$ cat config.mk
export PLATFORM = asap7
export DESIGN_NAME = instr_sequencer_flat
export DESIGN_NICKNAME = d
export VERILOG_FILES = /design/src/rtl/instr_sequencer_pkg.sv /design/src/rtl/instr_sequencer_if.sv /design/src/rtl/seq_alu.sv /design/src/rtl/instr_sequencer.sv /design/src/flat_wrapper.sv
export SDC_FILE = /design/constraint.sdc
export NUM_CORES = 1
export LEC_CHECK = 0
export BUFFER_PORTS_ARGS = -buffer_cell BUFx3_ASAP7_75t_R
export CAP_MARGIN = 20
export CORE_MARGIN = 1
export CORE_UTILIZATION = 45
export CORNER = BC
export CTS_BUF_LIST = BUFx8_ASAP7_75t_R BUFx16f_ASAP7_75t_R
export CTS_CLUSTER_DIAMETER = 40
export DETAILED_ROUTE_END_ITERATION = 10
export PLACE_DENSITY = 0.8
export SYNTH_ARGS = -nofsm -noshare
export SYNTH_HDL_FRONTEND = slang
export SYNTH_SLANG_ARGS = --single-unit
$ cat constraint.sdc
# times in ps, capacitances in fF
create_clock -name clk -period 370 [get_ports clk]
set_clock_uncertainty 5 [all_clocks]
set_input_delay 0 -clock clk [delete_from_list [all_inputs] [get_ports clk]]
set_output_delay 0 -clock clk [all_outputs]
set_load 3 [all_outputs]
$ cat src/rtl/instr_sequencer_pkg.sv
// Shared definitions for the instruction sequencer: FSM states, instruction
// word layout and opcode encodings.
package instr_sequencer_pkg;

  typedef enum logic [2:0] {
    S_IDLE,
    S_FETCH,
    S_LATCH,
    S_EXEC,
    S_HALTED
  } state_e;

  // Field order fixes the bit positions: opcode[31:24], rd[23:16], ra[15:8], rb[7:0].
  typedef struct packed {
    logic [7:0] opcode;
    logic [7:0] rd;
    logic [7:0] ra;
    logic [7:0] rb;
  } instr_t;

  localparam logic [7:0] OP_NOP  = 8'h00;
  localparam logic [7:0] OP_LDI  = 8'h01;
  localparam logic [7:0] OP_MOV  = 8'h02;
  localparam logic [7:0] OP_ADD  = 8'h03;
  localparam logic [7:0] OP_SUB  = 8'h04;
  localparam logic [7:0] OP_AND  = 8'h05;
  localparam logic [7:0] OP_OR   = 8'h06;
  localparam logic [7:0] OP_XOR  = 8'h07;
  localparam logic [7:0] OP_ADDI = 8'h08;
  localparam logic [7:0] OP_JMP  = 8'h10;
  localparam logic [7:0] OP_BEQ  = 8'h11;
  localparam logic [7:0] OP_BNE  = 8'h12;
  localparam logic [7:0] OP_BLT  = 8'h13;
  localparam logic [7:0] OP_HLT  = 8'hFF;

  function automatic logic is_write(input logic [7:0] op);
    return (op >= OP_LDI) && (op <= OP_ADDI);
  endfunction

endpackage

$ cat src/rtl/instr_sequencer_if.sv
// Bundle of the sequencer's control, instruction-ROM and register-file signals.
// master = the sequencer, slave = the ROM / register file / controller side.
interface instr_sequencer_if;
  logic        start;
  logic [7:0]  imem_addr;
  logic [31:0] imem_data;
  logic [7:0]  src0;
  logic [7:0]  src1;
  logic [7:0]  dst;
  logic        we;
  logic [7:0]  data;
  logic [7:0]  outa;
  logic [7:0]  outb;
  logic        busy;
  logic        done;
  logic [15:0] icount;

  modport master (
    input  start, imem_data, outa, outb,
    output imem_addr, src0, src1, dst, we, data, busy, done, icount
  );

  modport slave (
    output start, imem_data, outa, outb,
    input  imem_addr, src0, src1, dst, we, data, busy, done, icount
  );
endinterface

$ cat src/rtl/seq_alu.sv
// Combinational result mux / adder and branch-condition evaluation.
// All arithmetic wraps modulo 256.
module seq_alu
  import instr_sequencer_pkg::*;
(
  input  logic [7:0] op,
  input  logic [7:0] a,
  input  logic [7:0] b,
  input  logic [7:0] imm,
  output logic [7:0] result,
  output logic       taken
);

  // NOTE: every output gets a default before the case so no path leaves it unassigned (no latch).
  always_comb begin
    result = '0;
    taken  = 1'b0;
    case (op)
      OP_LDI:          result = imm;
      OP_MOV:          result = a;
      OP_ADD:          result = a + b;
      OP_SUB:          result = a - b;
      OP_AND:          result = a & b;
      OP_OR:           result = a | b;
      OP_XOR:          result = a ^ b;
      OP_ADDI:         result = a + imm;
      OP_JMP:          taken  = 1'b1;
      OP_BEQ:          taken  = (a == b);
      OP_BNE:          taken  = (a != b);
      OP_BLT:          taken  = (a < b);
      OP_NOP, OP_HLT:  result = '0;
      default:         result = '0;
    endcase
  end

endmodule

$ cat src/rtl/instr_sequencer.sv
// Three-cycle FETCH/LATCH/EXEC instruction sequencer driving an external
// synchronous instruction ROM and an external register file.
module instr_sequencer
  import instr_sequencer_pkg::*;
#(
  parameter logic [7:0] START_PC = 8'd0
) (
  input logic              clk,
  input logic              rst,
  instr_sequencer_if.master bus
);

  state_e      state_q, state_d;
  logic [7:0]  pc_q, pc_d;
  instr_t      ir_q, ir_d;
  logic [15:0] icount_q, icount_d;
  logic        busy_q, busy_d;
  logic        done_q, done_d;

  logic [7:0]  alu_result;
  logic        alu_taken;
  logic        we_c;

  seq_alu u_alu (
    .op     (ir_q.opcode),
    .a      (bus.outa),
    .b      (bus.outb),
    .imm    (ir_q.rb),
    .result (alu_result),
    .taken  (alu_taken)
  );

  // Register-file reads depend on ir, so the write must be combinational in EXEC;
  // gating with rst kills a write that coincides with a reset.
  assign we_c = (state_q == S_EXEC) && is_write(ir_q.opcode) && !rst;

  assign bus.imem_addr = pc_q;
  assign bus.src0      = ir_q.ra;
  assign bus.src1      = ir_q.rb;
  assign bus.dst       = ir_q.rd;
  assign bus.we        = we_c;
  assign bus.data      = we_c ? alu_result : 8'd0;
  assign bus.busy      = busy_q;
  assign bus.done      = done_q;
  assign bus.icount    = icount_q;

  always_comb begin
    state_d  = state_q;
    pc_d     = pc_q;
    ir_d     = ir_q;
    icount_d = icount_q;
    case (state_q)
      S_IDLE, S_HALTED: begin
        if (bus.start) begin
          state_d  = S_FETCH;
          pc_d     = START_PC;
          icount_d = '0;
        end
      end
      S_FETCH: state_d = S_LATCH;
      S_LATCH: begin
        ir_d    = instr_t'(bus.imem_data);
        state_d = S_EXEC;
      end
      S_EXEC: begin
        if (icount_q != 16'hFFFF) icount_d = icount_q + 16'd1;
        if (ir_q.opcode == OP_HLT) begin
          state_d = S_HALTED;
        end else begin
          state_d = S_FETCH;
          pc_d    = alu_taken ? ir_q.rb : pc_q + 8'd1;
        end
      end
      default: state_d = S_IDLE;
    endcase
    busy_d = state_d inside {S_FETCH, S_LATCH, S_EXEC};
    done_d = (state_d == S_HALTED);
  end

  // NOTE: state registers use non-blocking assignments so every flop samples pre-edge values.
  always_ff @(posedge clk) begin
    if (rst) begin
      state_q  <= S_IDLE;
      pc_q     <= START_PC;
      ir_q     <= '0;
      icount_q <= '0;
      busy_q   <= 1'b0;
      done_q   <= 1'b0;
    end else begin
      state_q  <= state_d;
      pc_q     <= pc_d;
      ir_q     <= ir_d;
      icount_q <= icount_d;
      busy_q   <= busy_d;
      done_q   <= done_d;
    end
  end

endmodule

$ cat src/flat_wrapper.sv
// flat-port wrapper written by rule: the top's interface ports become plain ports
module instr_sequencer_flat import instr_sequencer_pkg::*;
#(
  parameter logic [7:0] START_PC = 8'd0
)
  (clk, rst, bus_start, bus_imem_data, bus_outa, bus_outb, bus_imem_addr, bus_src0, bus_src1, bus_dst, bus_we, bus_data, bus_busy, bus_done, bus_icount);
  instr_sequencer_if bus_i ();
  input logic clk;
  input logic rst;
  input wire logic [$bits(bus_i.start)-1:0] bus_start;
  input wire logic [$bits(bus_i.imem_data)-1:0] bus_imem_data;
  input wire logic [$bits(bus_i.outa)-1:0] bus_outa;
  input wire logic [$bits(bus_i.outb)-1:0] bus_outb;
  output wire logic [$bits(bus_i.imem_addr)-1:0] bus_imem_addr;
  output wire logic [$bits(bus_i.src0)-1:0] bus_src0;
  output wire logic [$bits(bus_i.src1)-1:0] bus_src1;
  output wire logic [$bits(bus_i.dst)-1:0] bus_dst;
  output wire logic [$bits(bus_i.we)-1:0] bus_we;
  output wire logic [$bits(bus_i.data)-1:0] bus_data;
  output wire logic [$bits(bus_i.busy)-1:0] bus_busy;
  output wire logic [$bits(bus_i.done)-1:0] bus_done;
  output wire logic [$bits(bus_i.icount)-1:0] bus_icount;
  assign bus_i.start = bus_start;
  assign bus_i.imem_data = bus_imem_data;
  assign bus_i.outa = bus_outa;
  assign bus_i.outb = bus_outb;
  assign bus_imem_addr = bus_i.imem_addr;
  assign bus_src0 = bus_i.src0;
  assign bus_src1 = bus_i.src1;
  assign bus_dst = bus_i.dst;
  assign bus_we = bus_i.we;
  assign bus_data = bus_i.data;
  assign bus_busy = bus_i.busy;
  assign bus_done = bus_i.done;
  assign bus_icount = bus_i.icount;
  instr_sequencer #(.START_PC(START_PC)) u_core (.clk(clk), .rst(rst), .bus(bus_i));
endmodule
$ cat asap7_excerpts/config.mk
# From asap7/config.mk (excerpt)
# The design's config.mk overrides what is set with ?=.
export DONT_USE_CELLS          = *x1p*_ASAP7* *xp*_ASAP7*
export DONT_USE_CELLS          += SDF* ICG*
export PLACE_DENSITY ?= 0.60
export MIN_ROUTING_LAYER       ?= M2
export MIN_CLK_ROUTING_LAYER   ?= M4
export MAX_ROUTING_LAYER       ?= M7
$ cat asap7_excerpts/tech.lef
# From asap7/lef/asap7_tech_1x_201209.lef (excerpt)
LAYER M2
  TYPE ROUTING ;
  DIRECTION HORIZONTAL ;
  WIDTH 0.018 ;
  PITCH 0.045 0.036 ;
END M2
LAYER M3
  TYPE ROUTING ;
  DIRECTION VERTICAL ;
  PITCH 0.036 ;
  WIDTH 0.018 ;
END M3
LAYER M4
  TYPE ROUTING ;
  DIRECTION HORIZONTAL ;
  PITCH 0.048 ;
  WIDTH 0.024 ;
END M4
LAYER M5
  TYPE ROUTING ;
  DIRECTION VERTICAL ;
  PITCH 0.048 ;
  WIDTH 0.024 ;
END M5
LAYER M6
  TYPE ROUTING ;
  DIRECTION HORIZONTAL ;
  PITCH 0.064 ;
  WIDTH 0.032 ;
END M6
LAYER M7
  TYPE ROUTING ;
  DIRECTION VERTICAL ;
  PITCH 0.064 ;
  WIDTH 0.032 ;
  TYPE ROUTING ;
  DIRECTION VERTICAL ;
END M7
# From asap7/lef/asap7sc7p5t_28_R_1x_220121a.lef (excerpt)
SITE asap7sc7p5t
  CLASS CORE ;
  SIZE 0.054 BY 0.270 ;
END asap7sc7p5t
$ cat asap7_excerpts/setRC.tcl
# From asap7/setRC.tcl (excerpt)
# Resistance in kohm and capacitance in fF, per um of wire. Final timing uses extracted values instead.
set_layer_rc -layer M2 -resistance 4.62311E-02 -capacitance 1.84542E-01
set_layer_rc -layer M3 -resistance 3.63251E-02 -capacitance 1.53955E-01
set_layer_rc -layer M4 -resistance 2.03083E-02 -capacitance 1.89434E-01
set_layer_rc -layer M5 -resistance 1.93005E-02 -capacitance 1.71593E-01
set_layer_rc -layer M6 -resistance 1.18619E-02 -capacitance 1.76146E-01
set_layer_rc -layer M7 -resistance 1.25311E-02 -capacitance 1.47030E-01
set_wire_rc -signal -resistance 3.23151E-02 -capacitance 1.73323E-01
set_wire_rc -clock -resistance 5.13971E-02 -capacitance 1.44549E-01
$ cat asap7_excerpts/cells.lib
/* Parts of the Liberty data used for synthesis and timing (excerpt, values as in the source). It
   holds, for a selection of cell families, the type with the most total area after synthesis of run
   1. It also covers part of the worst setup path after synthesis of run 1. Delay tables are given
   for some arcs of that path, cut to the rows and columns near its slews and loads. Units and
   nominal conditions, the same in each file, are given once. Everything else is left out. */
/* asap7/lib/NLDM/asap7sc7p5t_AO_RVT_FF_nldm_211120.lib.gz */
library (asap7sc7p5t_AO_RVT_FF_nldm_211120) {
  delay_model : table_lookup;
  capacitive_load_unit (1,ff);
  leakage_power_unit : "1pW";
  time_unit : "1ps";
  voltage_unit : "1V";
  input_threshold_pct_fall : 50;
  input_threshold_pct_rise : 50;
  nom_temperature : 0;
  nom_voltage : 0.77;
  output_threshold_pct_fall : 50;
  output_threshold_pct_rise : 50;
  slew_lower_threshold_pct_fall : 10;
  slew_lower_threshold_pct_rise : 10;
  slew_upper_threshold_pct_fall : 90;
  slew_upper_threshold_pct_rise : 90;
  operating_conditions (PVT_0P77V_0C) {
    process : 1;
    temperature : 0;
    voltage : 0.77;
  }
  lu_table_template (delay_template_7x7_x1) {
    variable_1 : input_net_transition;
    variable_2 : total_output_net_capacitance;
  }
  cell (AO21x1_ASAP7_75t_R) {
    area : 0.08748;
    leakage_power () {
      value : 82.0151;
    }
    pin (Y) {
      direction : output;
      function : "(A1 * A2) + (B)";
    }
    pin (A1) {
      direction : input;
      capacitance : 0.620008;
      rise_capacitance : 0.620008;
      fall_capacitance : 0.611597;
    }
    pin (A2) {
      direction : input;
      capacitance : 0.634173;
      rise_capacitance : 0.634173;
      fall_capacitance : 0.634001;
    }
    pin (B) {
      direction : input;
      capacitance : 0.634463;
      rise_capacitance : 0.626818;
      fall_capacitance : 0.634463;
    }
  }
  cell (AO21x2_ASAP7_75t_R) {
    area : 0.10206;
    pin (Y) {
      direction : output;
      function : "(A1 * A2) + (B)";
      timing () {
        related_pin : "A2";
        timing_sense : positive_unate;
        timing_type : combinational;
        cell_fall (delay_template_7x7_x1) {
          index_1 ("5, 10, 20");
          index_2 ("1.44, 2.88, 5.76");
          values ( \
            "16.7343, 19.2061, 23.3113", \
            "18.0613, 20.5338, 24.6547", \
            "21.1075, 23.5467, 27.6445" \
          );
        }
      }
    }
    pin (A1) {
      direction : input;
      capacitance : 0.619635;
      rise_capacitance : 0.619635;
      fall_capacitance : 0.612907;
    }
    pin (A2) {
      direction : input;
      capacitance : 0.635558;
      rise_capacitance : 0.635482;
      fall_capacitance : 0.635558;
    }
    pin (B) {
      direction : input;
      capacitance : 0.635811;
      rise_capacitance : 0.628616;
      fall_capacitance : 0.635811;
    }
  }
}
/* asap7/lib/NLDM/asap7sc7p5t_INVBUF_RVT_FF_nldm_220122.lib.gz */
library (asap7sc7p5t_INVBUF_RVT_FF_nldm_211120) {
  lu_table_template (delay_template_7x7_x1) {
    variable_1 : input_net_transition;
    variable_2 : total_output_net_capacitance;
  }
  cell (BUFx2_ASAP7_75t_R) {
    area : 0.0729;
    leakage_power () {
      value : 86.9786;
    }
    pin (Y) {
      direction : output;
      function : "A";
    }
    pin (A) {
      direction : input;
      capacitance : 0.577042;
      rise_capacitance : 0.577042;
      fall_capacitance : 0.576706;
    }
  }
  cell (BUFx6f_ASAP7_75t_R) {
    area : 0.1458;
    pin (Y) {
      direction : output;
      function : "A";
      timing () {
        related_pin : "A";
        timing_sense : positive_unate;
        timing_type : combinational;
        cell_fall (delay_template_7x7_x1) {
          index_1 ("10, 20, 40");
          index_2 ("5.76, 11.52, 23.04");
          values ( \
            "14.9841, 17.745, 22.5971", \
            "18.0847, 20.795, 25.6444", \
            "22.59, 25.426, 30.38" \
          );
        }
      }
    }
    pin (A) {
      direction : input;
      capacitance : 1.33316;
      rise_capacitance : 1.33316;
      fall_capacitance : 1.32962;
    }
  }
  cell (INVx1_ASAP7_75t_R) {
    area : 0.04374;
    leakage_power () {
      value : 32.6162;
    }
    pin (Y) {
      direction : output;
      function : "!A";
    }
    pin (A) {
      direction : input;
      capacitance : 0.683716;
      rise_capacitance : 0.683678;
      fall_capacitance : 0.683716;
    }
  }
}
/* asap7/lib/NLDM/asap7sc7p5t_OA_RVT_FF_nldm_211120.lib.gz */
library (asap7sc7p5t_OA_RVT_FF_nldm_211120) {
  cell (OA211x2_ASAP7_75t_R) {
    area : 0.11664;
    leakage_power () {
      value : 109.87;
    }
    pin (Y) {
      direction : output;
      function : "(A1 * B * C) + (A2 * B * C)";
    }
    pin (A1) {
      direction : input;
      capacitance : 0.541166;
      rise_capacitance : 0.536639;
      fall_capacitance : 0.541166;
    }
    pin (A2) {
      direction : input;
      capacitance : 0.570419;
      rise_capacitance : 0.570067;
      fall_capacitance : 0.570419;
    }
    pin (B) {
      direction : input;
      capacitance : 0.437017;
      rise_capacitance : 0.437017;
      fall_capacitance : 0.430291;
    }
    pin (C) {
      direction : input;
      capacitance : 0.447261;
      rise_capacitance : 0.447261;
      fall_capacitance : 0.439142;
    }
  }
}
/* asap7/lib/NLDM/asap7sc7p5t_SIMPLE_RVT_FF_nldm_211120.lib.gz */
library (asap7sc7p5t_SIMPLE_RVT_FF_nldm_250407) {
  lu_table_template (delay_template_7x7) {
    variable_1 : input_net_transition;
    variable_2 : total_output_net_capacitance;
  }
  cell (OR4x1_ASAP7_75t_R) {
    area : 0.10206;
    pin (Y) {
      direction : output;
      function : "(A) + (B) + (C) + (D)";
      timing () {
        related_pin : "D";
        timing_sense : positive_unate;
        timing_type : combinational;
        cell_fall (delay_template_7x7) {
          index_1 ("20, 40");
          index_2 ("0.72, 1.44");
          values ( \
            "27.7786, 30.6621", \
            "30.1552, 33.0999" \
          );
        }
      }
    }
    pin (A) {
      direction : input;
      capacitance : 0.65693;
      rise_capacitance : 0.65693;
      fall_capacitance : 0.65538;
    }
    pin (B) {
      direction : input;
      capacitance : 0.613645;
      rise_capacitance : 0.602144;
      fall_capacitance : 0.613645;
    }
    pin (C) {
      direction : input;
      capacitance : 0.612334;
      rise_capacitance : 0.599666;
      fall_capacitance : 0.612334;
    }
    pin (D) {
      direction : input;
      capacitance : 0.630443;
      rise_capacitance : 0.61667;
      fall_capacitance : 0.630443;
    }
  }
}
/* asap7/lib/NLDM/asap7sc7p5t_SEQ_RVT_FF_nldm_220123.lib */
library (asap7sc7p5t_SEQ_RVT_FF_nldm_220123) {
  lu_table_template (delay_template_7x7) {
    variable_1 : input_net_transition;
    variable_2 : total_output_net_capacitance;
  }
  cell (DFFHQNx1_ASAP7_75t_R) {
    area : 0.2916;
    leakage_power () {
      value : 150.698;
    }
    pin (QN) {
      direction : output;
      function : "IQN";
      timing () {
        related_pin : "CLK";
        timing_sense : non_unate;
        timing_type : rising_edge;
        cell_fall (delay_template_7x7) {
          index_1 ("5, 10");
          index_2 ("0.72, 1.44, 2.88");
          values ( \
            "32.221, 35.789, 41.5655", \
            "33.746, 37.3171, 43.095" \
          );
        }
      }
    }
    pin (CLK) {
      direction : input;
      capacitance : 0.52201;
      rise_capacitance : 0.517449;
      fall_capacitance : 0.52201;
    }
    pin (D) {
      direction : input;
      capacitance : 0.62135;
      rise_capacitance : 0.62135;
      fall_capacitance : 0.619256;
    }
    ff (IQN,IQNN) {
      clocked_on : "CLK";
      next_state : "!D";
    }
  }
}
## Word level (Yosys, flattened, before mapping)

Cells that the tools add are included.

- Bits in registers: 61
- Input bits: 51
- Logic and storage cells: 70
- Output and inout port bits: 59

- Multiplexer cells: 13
- Bitwise operators: 3
- Add/subtract/negate cells: 5
- Order comparisons: 3
- Reductions and logical operators: 10
- Equality and inequality tests: 27

Operators with widths:

| operator | number |
|---|---|
| $pmux 8 s8 | 1 |
| $eq 8x3->1 const B | 4 |
| $eq 8x5->1 const B | 4 |
| $mux 16 | 2 |
| $mux 8 | 4 |
| $pmux 16 s2 | 1 |
| $add 16x1->16 const B | 1 |
| $add 8x8->8 | 2 |
| $eq 8x2->1 const B | 2 |
| $ne 16x16->1 const B | 1 |
| $pmux 8 s2 | 1 |
| $eq 3x2->1 const B | 4 |
| $pmux 3 s4 | 1 |
| $add 8x1->8 const B | 1 |
| $and 8x8->8 | 1 |
| $eq 8x1->1 const B | 1 |
| $eq 8x4->1 const B | 1 |
| $eq 8x8->1 | 1 |
| $eq 8x8->1 const B | 1 |
| $ge 8x1->1 const B | 1 |
| $le 8x4->1 const B | 1 |
| $lt 8x8->1 | 1 |
| $ne 8x8->1 | 1 |
| $or 8x8->8 | 1 |
| other kinds (14) | 22 |

## Logic depth before layout (Yosys ltp)

Gate-level depths: netlist of run 1.

- Depth in word-level cells: 5
- Depth in mapped cells: 13
- Gate-level depth less buffers: 12

## Modules after synthesis

From an unflattened synthesis of run 1, not the netlist that was laid out.

- Cells, all modules: 632
- Area, all modules: 72.521 µm²

By module, submodules not included:

| module | sequential area each (µm²) | instances | cells each | area each (µm²) |
|---|---|---|---|---|
| instr_sequencer | 17.496 | 1 | 379 | 45.417 |
| seq_alu | 0.000 | 1 | 253 | 27.104 |

## Worst setup path after synthesis of run 1

No wires, ideal clock.

- Path type: flip-flop to flip-flop
- Start: reg u_core.icount_q[0] (netlist: u_core.bus.icount[0])
- End: reg u_core.icount_q[9] (netlist: u_core.bus.icount[9])
- Stages on the path, launching flop included: 10
- Arrival time: 274.3 ps
- Required time: 351.1 ps
- Path buffers: 1
- Library setup time: 13.9 ps
- Clock period less this slack: 293.2 ps
- Slack: 76.8 ps
- Cell sequence: DFFHQNx1 OR3x2 OR5x2 OR4x2 OR4x1 OR2x2 AO21x2 BUFx6f AO21x1 AOI21x1

- Cells in the longest elaborated chain, start to end: 3
- Elaborated cells on any way between the ends: 6
- Classes of those cells: 1 x add/sub; 2 x eq/ne; 2 x mux; 1 x reduce/logical

RTL lines:

| element | line | text |
|---|---|---|
| from (decl) | instr_sequencer.sv:16 | `logic [15:0] icount_q, icount_d;` |
| from (signal assigned) | instr_sequencer.sv:93 | `icount_q <= icount_d;` |
| $add 16x1->16 or $ne 16x16->1 (tied branches) | instr_sequencer.sv:66 | `if (icount_q != 16'hFFFF) icount_d = icount_q + 16'd1;` |
| $mux 16 or $ne 2x2->1 (tied branches) | -- |  |
| $pmux 16 s2 or $reduce_and 3->1 (tied branches) | -- |  |

Parallel ways exist; a longest one is shown, timed or not. The select of a mux whose other input is x is not followed.
A chain may end at the register's enable or synchronous reset.

## Worst setup path after layout of run 1

- Start: reg u_core.ir_q[29] (netlist name)
- End: out bus_data[6]

- Cells in the longest elaborated chain, start to end: 5
- Elaborated cells on any way between the ends: 15
- Classes of those cells: 2 x order compare; 8 x eq/ne; 2 x mux; 3 x reduce/logical

RTL lines:

| element | line | text |
|---|---|---|
| from (decl) | instr_sequencer.sv:15 | `instr_t ir_q, ir_d;` |
| from (signal assigned) | instr_sequencer.sv:92 | `ir_q <= ir_d;` |
| $ge 8x1->1 or $le 8x4->1 (tied branches) | instr_sequencer_pkg.sv:37 | `return (op >= OP_LDI) && (op <= OP_ADDI);` |
| $logic_and 1x1->1 | instr_sequencer_pkg.sv:37 |  |
| $logic_and 1x1->1 (2 in a row) | instr_sequencer.sv:35 | `assign we_c = (state_q == S_EXEC) && is_write(ir_q.opcode) && !rst;` |
| $mux 8 * | instr_sequencer.sv:42 | `assign bus.data = we_c ? alu_result : 8'd0;` |
| to (decl) | flat_wrapper.sv:19 | `output wire logic [$bits(bus_i.data)-1:0] bus_data;` |

Mark *: on every way between the ends. The rest lies on a longest branch, timed or not.

## The excerpt's cells in the synthesized netlist of run 1

Instances and area:

| cell type | number | total area (µm²) |
|---|---|---|
| DFFHQNx1 | 60 | 17.496 |
| AO21x1 | 71 | 6.211 |
| OA211x2 | 37 | 4.316 |
| BUFx2 | 54 | 3.937 |
| INVx1 | 76 | 3.324 |
| OR4x1 | 9 | 0.919 |
| BUFx6f | 1 | 0.146 |
| AO21x2 | 1 | 0.102 |
| other types (30) | 265 | 30.662 |
| all cells | 574 | 67.112 |

## Slew, load and delay along the worst setup path after synthesis of run 1

No wires, ideal clock.

- Path type: flip-flop to flip-flop
- Clock arrival at the launching flip-flop: 0.0 ps

Arc by arc:

| cell type | arc | edges | input transition (ps) | load (fF) | arc delay (ps) |
|---|---|---|---|---|---|
| DFFHQNx1 | CLK->QN | rise->fall | 0.0 | 2.61 | 38.9 |
| OR3x2 | A->Y | fall->fall | 23.4 | 4.57 | 33.4 |
| OR5x2 | D->Y | fall->fall | 18.2 | 4.66 | 47.7 |
| OR4x2 | D->Y | fall->fall | 22.8 | 4.68 | 40.8 |
| OR4x1 | D->Y | fall->fall | 20.7 | 1.21 | 29.8 |
| OR2x2 | B->Y | fall->fall | 12.9 | 1.72 | 19.1 |
| AO21x2 | A2->Y | fall->fall | 8.8 | 4.42 | 22.4 |
| BUFx6f | A->Y | fall->fall | 16.2 | 6.61 | 17.3 |
| AO21x1 | A1->Y | fall->fall | 9.2 | 1.24 | 17.1 |
| AOI21x1 | A1->Y | fall->rise | 10.1 | 0.62 | 7.8 |

- Arrival time: 274.3 ps
- Required time: 351.1 ps
- Slack: 76.8 ps

==> results of run 1 <==
-- cell type report --
cell class | count | area (µm²)
clock buffer | 12 | 2.10
inverter | 76 | 3.32
sequential | 60 | 17.5
timing repair buffer | 213 | 17.2
fill | 732 | 59.3
clock inverter | 2 | 0.117
tap | 88 | 2.57
multi-input combinational | 383 | 42.2
-- flip-flops by register name, indices dropped and copies added, names as in the netlist --
name	cells
u_core.bus.icount	16
u_core.bus.busy	1
u_core.bus.src0	8
u_core.ir_q	8
u_core.bus.imem_addr	8
u_core.state_q	2
u_core.bus.src1	8
u_core.bus.dst	8
u_core.bus.done	1
-- timing repair --
action	CTS	global route
hold endpoints to repair	50	0
endpoints found under the setup margin	0	1
gates resized for setup	0	2
hold buffers	98	0
-- worst min-delay path: stages --
cell and delay [ps]:
BUFx2 11, BUFx3 12, BUFx2 12, OA211x2 21
-- path summary, 6_finish.rpt --
kind	startpoint	end	slack, ps	cells after the start
worst max-delay path	u_core.ir_q[29]$_SDFFE_PP0P_	bus_data[6]	14	12
worst min-delay path	bus_imem_data[1]	u_core.bus.src1[1]$_SDFFE_PP0P_	1	4
worst max register to register	u_core.bus.icount[0]$_SDFFE_PP0P_	u_core.bus.icount[5]$_SDFFE_PP0P_	61	8
worst min register to register	u_core.bus.done$_SDFF_PP0_	u_core.state_q[1]$_SDFF_PP0_	43	1
-- layer usage --
layer	share of wire	GRT usage	up-vias
M1	-	-	2360
M2	0.35	0.227	3238
M3	0.50	0.215	422
M4	0.11	0.0363	70
M5	0.033	0.0287	0
M6	0	0	0
M7	0	0	-
-- power breakdown --
group          total (mW)  internal, mW  switching, mW
Sequential          0.304         0.288         0.0159
Clock               0.236         0.147         0.0891
Combinational       0.399         0.201          0.198
-- per-stage QoR --
step / cell area [µm²] / total power [mW] / std cells / utilization / hold slack (ps)
2_1_floorplan: 67.1 / 0.620 / 574 / - / 6.08
3_3_place_gp: 75.7 / 0.665 / 722 / 0.524 / 16.6
3_5_place_dp: 75.7 / 0.669 / 722 / 0.524 / 16.7
4_1_cts: 85.0 / 0.935 / 834 / 0.589 / 0.545
5_1_grt: 85.0 / 0.963 / 834 / 0.589 / 0.259
6_report: 85.0 / 0.939 / 834 / 0.589 / 1.45
-- layout by cell type, fill, tap and decap left out, types with 3 or more instances in the layout --
master	synthesis	routed
AND2x2	22	22
AND3x1	24	23
AND4x1	8	8
AO21x1	71	71
AO221x1	7	7
AO222x2	3	3
AO31x2	7	7
AO32x1	13	13
AOI21x1	17	17
BUFx2	54	98
BUFx3	0	115
BUFx8	0	12
DFFHQNx1	60	59
FAx1	3	3
INVx1	76	76
MAJx2	4	4
NAND2x1	23	23
NAND3x1	4	4
NOR2x1	12	12
OA211x2	37	37
OA21x2	26	26
OA31x2	5	5
OAI21x1	6	6
OR2x2	11	11
OR3x1	24	24
OR4x1	9	9
OR5x1	9	9
XNOR2x2	13	13
XOR2x2	11	11
-- logic make-up (layout without fill, tap and decap cells) --
group	after synthesis	in the layout	share of synthesized area
flip-flops	60	60	0.261
AND/OR/NAND/NOR	153	153	0.215
adder cells (fa/ha/maj)	7	7	0.0169
XOR/XNOR	24	24	0.0574
AO/OA/AOI/OAI	199	199	0.340
buffers and inverters	131	303	0.110
==> summary.txt, run 1 <==
Logic synthesis
  • Post-synthesis sequential area ratio: 0.261
  • Mapped Avg Cell Area: 0.117 µm²
  • Top area cells in the synthesized netlist: DFFHQNx1 26%, AO21x1 9.3%, OA211x2 6.4%
  • Yosys reg bits: 60
  • Post-synthesis cell type count: 38
  • Async SR Flop Fraction: 0
  • Yosys top cell area share: 0.261
  • Largest area contributor in the netlist: DFFHQNx1
  • Syn. warnings: 1
  • Synth cell count leaders: 76 x INVx1, 71 x AO21x1, 60 x DFFHQNx1, 54 x BUFx2, 37 x OA211x2
  • Syn Std Cell Area: 67.1 µm²
  • Syn Inst Count: 574
  • Most common cell in the synthesized netlist: INVx1
  • Syn Nets: 628
  • Synth Flop Type: DFFHQNx1

Clock network
  • Clock transition at path regs: 10 ps
  • Num CTS Buffers: 9
  • Post-CTS Repair Setup Buffers: 0
  • Clock Path Buffers: 2
  • Root buf cell: BUFx8
  • H-tree Lvls: 3
  • Worst-Skew Late Latency: 40 ps
  • CTS tree: built
  • Clk sinks: 60

Run status
  • Status: completed

Setup path
  • Crit path arrival time: 351 ps
  • Setup crit start kind: flop
  • Critical path type: reg -> out
  • Slowest Stage Delay on Critical Path: 53 ps
  • Top cell by count, worst path: AO31x2
  • Crit path max-delay family: compound AO/OA/AOI/OAI gates
  • Critical path required time: 365 ps
  • WP buf/inv: 2
  • CP Cell Sequence: AND4x1 -> AO31x2 -> AO21x1 -> FAx1 -> INVx1 -> AO31x2 -> AO31x2 -> AO211x2 -> AND3x1 -> OA21x2 -> OA21x2 -> BUFx3
  • CP endpoint kind: primary output
  • Critical path peak fanout: 11
  • Slowest stage cell, crit path: AND4x1

Route
  • First DRT Iteration DRCs: 141
  • WL M2: 598 µm
  • Detailed Route WL: 1720 µm
  • Residual DRC count: 0
  • Vias/cell: 7.30
  • Antenna Nets Post-Route: 0
  • DR WL M4: 196 µm
  • DR WL/cell: 2.06 µm
  • DRT Pass-1 Iters: 4
  • Vias: 6090
  • DR WL M3: 862 µm

Place
  • GPL Wtd Cong: 0.550
  • Port bufs: 109
  • Post-DP HPWL: 1240 µm
  • Place WS: 51.6 ps

Global routing
  • First-pass GRT wire length: 2710 µm
  • Largest net degree at the start of global routing: 44
  • Total GRT Usage: 0.105
  • Vias in the first global route: 5716
  • Remaining global-route overflow: 0

Final layout
  • Fraction of layout cells with a size suffix above 1: 0.504
  • Nets: 797
  • Area grow syn2layout: 26.7%
  • # diodes: 0

Timing
  • Fin. max-slew vios: 0
  • RSZ-0062 raised after global routing: no
  • Setup TNS: 0 ps
  • FMAX: 2.81 GHz
  • Worst-margin pin slew: 90.2 ps
  • Fin. Hold Viols: 0
  • Final setup vio count: 0
  • Smallest setup slack after layout: 14.2 ps
  • Final Critical Period: 356 ps
  • Max_slew headroom: 0.718
  • Final period util: 0.962

Flow run
  • Max Cap Viol: 0

Power
  • Leak: 58.8 nW
  • Peak supply drop: 3740 µV
  • Power Density: 11000 nW/µm²

Die
  • # rows: 44
  • Core ar.: 144 µm²
  • Die Area: 202 µm²
  • Die Span Y: 14.2 µm
  • Initial Util: 0.465
  • DIE WIDTH: 14.2 µm
  • I/O pin count: 110

Min path
  • HP Class: in -> reg
(Power assumes the default switching activity.)
==> run 2, diff against run 1 <==
ABC_AREA = 1   (was unset)
PLACE_DENSITY = 0.79   (was 0.8)
==> summary.txt, run 2 <==
Setup path
  • Worst setup path start: u_core.ir_q[27]$_SDFFE_PP0P_
  • FF-to-FF path depth: 11
  • Setup crit start kind: flop
  • Worst R2R Setup Slack: 90 ps
  • R2r startpoint: u_core.state_q[1]$_SDFF_PP0_
  • Critical path type: reg -> out
  • Critical path required time: 365 ps
  • Critical path peak fanout: 8
  • R2R Path End: u_core.bus.icount[2]$_SDFFE_PP0P_
  • Crit path arrival time: 326 ps
  • CP endpoint kind: primary output

Logic synthesis
  • Syn. warnings: 1
  • Largest area contributor in the netlist: DFFHQNx1
  • Syn Inst Count: 629
  • Async SR Flop Fraction: 0
  • Top area cells in the synthesized netlist: DFFHQNx1 24%, OA21x2 10%, AOI21x1 9.5%
  • Post-synthesis cell type count: 42
  • Post-synthesis sequential area ratio: 0.238
  • Most common cell in the synthesized netlist: INVx1
  • Synth cell count leaders: 98 x INVx1, 74 x OA21x2, 60 x AOI21x1, 60 x DFFHQNx1, 45 x NAND2x1
  • Syn Std Cell Area: 73.6 µm²
  • Synth Flop Type: DFFHQNx1
  • Yosys top cell area share: 0.238
  • Syn Nets: 683
  • Yosys reg bits: 60
  • Mapped Avg Cell Area: 0.117 µm²

Timing
  • RSZ-0062 raised after global routing: no
  • Fin. Hold Viols: 0
  • Final setup vio count: 0
  • Fin. max-slew vios: 0
  • Setup TNS: 0 ps
  • FMAX: 3.02 GHz
  • Max_slew headroom: 0.534
  • Worst-margin pin slew: 149 ps
  • Final Critical Period: 331 ps
  • Final period util: 0.895

Power
  • Leak: 62.6 nW
  • Peak supply drop: 2520 µV
  • Power Density: 9790 nW/µm²
  • Total Power: 905 µW

Place
  • GPL Wtd Cong: 0.595
  • Inst Count DP: 787
  • Port bufs: 109
  • Post-DP HPWL: 1260 µm
  • Placed cell area: 82.1 µm²

Min path
  • HP Class: in -> reg
  • Worst Hold Path EP: u_core.bus.dst[6]$_SDFFE_PP0P_
  • Hold_sp: bus_imem_data[22]
  • Hold path cells: 5

Global routing
  • Largest net degree at the start of global routing: 34
  • First-pass GRT wire length: 2700 µm
  • Vias in the first global route: 5892
  • Total GRT Usage: 0.0965
  • Remaining global-route overflow: 0

Final layout
  • Area grow syn2layout: 25.6%
  • Fill count: 804
  • Max reg flops: 16
  • # diodes: 0
  • Commonest non-fill, non-tap cell in the layout: BUFx3
  • Final cell count without fillers: 913
  • Nets: 868
  • Fraction of layout cells with a size suffix above 1: 0.469
  • Post-route design area: 92.5 µm²
  • Most frequent cells in the layout: 120 x BUFx3, 103 x BUFx2, 98 x INVx1

Route
  • Vias/cell: 6.60
  • DRT Pass-1 Iters: 4
  • Vias: 6026
  • Residual DRC count: 0
  • Antenna Nets Post-Route: 0
  • DR WL/cell: 1.83 µm
  • First DRT Iteration DRCs: 86
  • Detailed Route WL: 1670 µm

Die
  • # rows: 47
  • Initial Util: 0.455
  • Core ar.: 162 µm²
  • Die Area: 219 µm²
  • Die Span Y: 14.8 µm
  • I/O pin count: 110
  • DIE WIDTH: 14.8 µm

Clock network
  • H-tree Lvls: 3
  • Clk sinks: 60
  • Num CTS Buffers: 9
  • CTS tree: built
  • Clock transition at path regs: 11 ps
  • CTS resizes: 0
  • Worst-Skew Late Latency: 41 ps
  • Clock Path Buffers: 2
  • Root buf cell: BUFx8

Flow run
  • Max Cap Viol: 0

Run status
  • Status: completed
## run 2: area by class of cell
class | instances | area (µm²) | area share
Clock buffer | 11 | 1.92 | 0.0208
Clock inverter | 5 | 0.306 | 0.00331
Inverter | 110 | 5.03 | 0.0544
Multi-Input combinational cell | 408 | 46.6 | 0.504
Sequential cell | 60 | 17.5 | 0.189
Tap cell | 94 | 2.74 | 0.0296
Timing Repair Buffer | 225 | 18.4 | 0.198
## run 2: timing repair
item,4_1_cts,5_1_grt
setup buffers,0,7
setup endpoints to repair,0,1
hold endpoints to repair,60,0
hold buffers,103,0
## run 2: worst max-delay path by stage
stage	end	slack (ps)	depth (start not counted)
3_3_place_gp	bus_data[4]	65	14
6_report	bus_data[4]	39	14
3_5_place_dp	bus_data[4]	60	13
4_1_cts	bus_data[4]	16	13
5_1_grt	bus_data[4]	24	13
2_1_floorplan	bus_data[4]	103	13
## run 2: per-stage QoR
stage	setup slack, ps	utilization	hold WS [ps]
floorplan	103	-	0.571
global placement	65.3	0.506	11.2
global route	23.7	0.572	4.07
CTS	15.7	0.568	1.50
finish	38.7	0.572	5.12
detailed placement	59.5	0.508	11.2
## run 2: worst max-delay path, cell delays in order (launching register included)
cell and delay, ps:
DFFHQNx1 51, INVx2 12, NAND2x1 14, NOR2x2 19, BUFx6f 19, NAND3x1 12
AOI21x1 16, INVx1 12, FAx1 20, NAND3x1 26, OA21x2 22, XNOR2x2 25
NAND2x1 8, AOI21x1 8, BUFx3 18
## run 2: cell families after synthesis
kind of cell	Yosys count	share of synthesized area
AND/OR/NAND/NOR	172	0.257
adder cells (fa/ha/maj)	5	0.0119
buffers and inverters	161	0.129
AO/OA/AOI/OAI	208	0.314
XOR/XNOR	23	0.0503
flip-flops	60	0.238
## run 2: report_power, final
group          switching, mW  internal [mW]  total [mW]
Sequential            0.0133          0.281       0.294
Combinational          0.211          0.164       0.375
Clock                 0.0980          0.138       0.236
## run 2: routing by layer
layer	vias up	track usage	wire, µm
M1	2396	-	-
M2	3216	0.197	560
M3	343	0.215	875
M4	71	0.0281	173
M5	0	0.0240	59
M6	0	0	0
M7	-	0	0
==> run 3, diff against run 2 <==
CORE_UTILIZATION = 57   (was 45)
PLACE_DENSITY = 0.94   (was 0.79)
==> summary.txt, run 3 (synthesis gave the netlist of run 2 again) <==
Run status
  • Status: completed

Clock network
  • Post-CTS Hold Buffers: 102
  • H-tree Lvls: 3
  • Clock Path Buffers: 2
  • CTS tree: built
  • Post-CTS Repair Setup Buffers: 0
  • CTS resizes: 0
  • Worst-Skew Late Latency: 40 ps
  • Root buf cell: BUFx8
  • Clock transition at path regs: 11 ps
  • Num CTS Buffers: 9
  • Clk sinks: 60

Route
  • Residual DRC count: 0
  • DR WL M3: 917 µm
  • Vias/cell: 6.88
  • DR WL M4: 182 µm
  • WL M2: 568 µm
  • Detailed Route WL: 1720 µm
  • DRT Pass-1 Iters: 4
  • Antenna Nets Post-Route: 0
  • DR WL/cell: 1.94 µm
  • First DRT Iteration DRCs: 101
  • Vias: 6120

Global routing
  • Largest net degree at the start of global routing: 35
  • Remaining global-route overflow: 0
  • Vias in the first global route: 5841
  • First-pass GRT wire length: 2730 µm
  • Total GRT Usage: 0.118

Timing
  • Worst-margin pin slew: 179 ps
  • Final setup vio count: 0
  • Fin. Hold Viols: 0
  • RSZ-0062 raised after global routing: no
  • Fin. max-slew vios: 0
  • FMAX: 2.84 GHz
  • Final period util: 0.952
  • Max_slew headroom: 0.439
  • Setup TNS: 0 ps
  • Final Critical Period: 352 ps

Final layout
  • Post-route design area: 91.3 µm²
  • Fraction of layout cells with a size suffix above 1: 0.460
  • Most frequent cells in the layout: 111 x BUFx3, 102 x BUFx2, 99 x INVx1
  • # diodes: 0
  • Max reg flops: 16
  • Nets: 857
  • Commonest non-fill, non-tap cell in the layout: BUFx3
  • Area grow syn2layout: 24.1%

Min path
  • Worst Hold Path EP: u_core.bus.icount[13]$_SDFFE_PP0P_
  • Hold_sp: bus_start
  • HP Class: in -> reg
  • Hold path cells: 5

Die
  • DIE WIDTH: 13.4 µm
  • Die Span Y: 13.4 µm
  • Core ar.: 125 µm²
  • I/O pin count: 110
  • Die Area: 179 µm²
  • # rows: 41
  • Initial Util: 0.589

Place
  • GPL Wtd Cong: 0.564
  • Port bufs: 109
  • Post-DP HPWL: 1220 µm
  • Placed cell area: 81.4 µm²

Setup path
  • Crit path arrival time: 347 ps
  • R2R Path End: u_core.bus.icount[3]$_SDFFE_PP0P_
  • Worst R2R Setup Slack: 86 ps
  • CP endpoint kind: primary output
  • Critical path required time: 365 ps
  • FF-to-FF path depth: 11
  • Critical path peak fanout: 14
  • Critical path type: reg -> out
  • Setup crit start kind: flop
  • R2r startpoint: u_core.state_q[1]$_SDFF_PP0_

Power
  • Peak supply drop: 5250 µV
  • Power Density: 10100 nW/µm²
  • Leak: 61.7 nW

Flow run
  • Max Cap Viol: 0
## run 3: changes by cell type in the layout (fill, tap and decap cells not counted)
| cell | before | now |
|---|---|---|
| INVx2 | 15 | 13 |
| BUFx10 | 1 | 0 |
| BUFx3 | 120 | 111 |
| INVx1 | 98 | 99 |
| BUFx2 | 103 | 102 |
| BUFx16f | 0 | 1 |
## run 3: routing by layer
layer,global-route usage,part of all wire
M7,0,0
M6,0,0
M5,0.0290,0.032
M4,0.0392,0.11
M3,0.264,0.53
M2,0.237,0.33
## run 3: worst max-delay path by stage
stage / startpoint / endpoint
floorplan: u_core.ir_q[27]$_SDFFE_PP0P_ / bus_data[4]
CTS: u_core.ir_q[27]$_SDFFE_PP0P_ / bus_data[4]
finish: u_core.ir_q[27]$_SDFFE_PP0P_ / bus_data[4]
global route: u_core.ir_q[27]$_SDFFE_PP0P_ / bus_data[4]
detailed placement: u_core.ir_q[27]$_SDFFE_PP0P_ / bus_data[4]
global placement: u_core.ir_q[27]$_SDFFE_PP0P_ / bus_data[4]
## run 3: worst max-delay path, stage by stage, from the launching register on
cell	delay, ps
DFFHQNx1	50
INVx2	14
NAND2x1	12
NOR2x2	34
NAND2x2	24
NAND2x1	17
AOI21x1	13
INVx1	13
FAx1	20
NAND3x1	26
OA21x2	22
XNOR2x2	25
NAND2x1	8
AOI21x1	8
BUFx3	18
## run 3: through the flow
step	power (mW)	hold WS, ps	instances	worst slack (ps)	util
after floorplan	0.598	0.571	629	103	-
after global placement	0.624	11.1	771	68.3	0.650
after detailed placement	0.631	11.3	772	62.8	0.652
after CTS	0.918	3.49	890	20.4	0.731
after global routing	0.945	3.55	890	6.01	0.731
final	0.924	3.79	890	17.7	0.731
## run 3: final cells by class
type                            instances  area, µm²
Inverter                              110       5.03
Clock inverter                          4      0.233
Fill cell                             568       33.6
Sequential cell                        60       17.5
Tap cell                               82       2.39
Timing Repair Buffer                  214       17.3
Multi-Input combinational cell        408       46.6
Clock buffer                           12       2.25
## run 3: power by group
group          switching [mW]  internal, mW  total, mW
Sequential             0.0137         0.281      0.295
Combinational           0.213         0.156      0.368
Clock                  0.0991         0.161      0.260
Total                   0.325         0.598      0.924
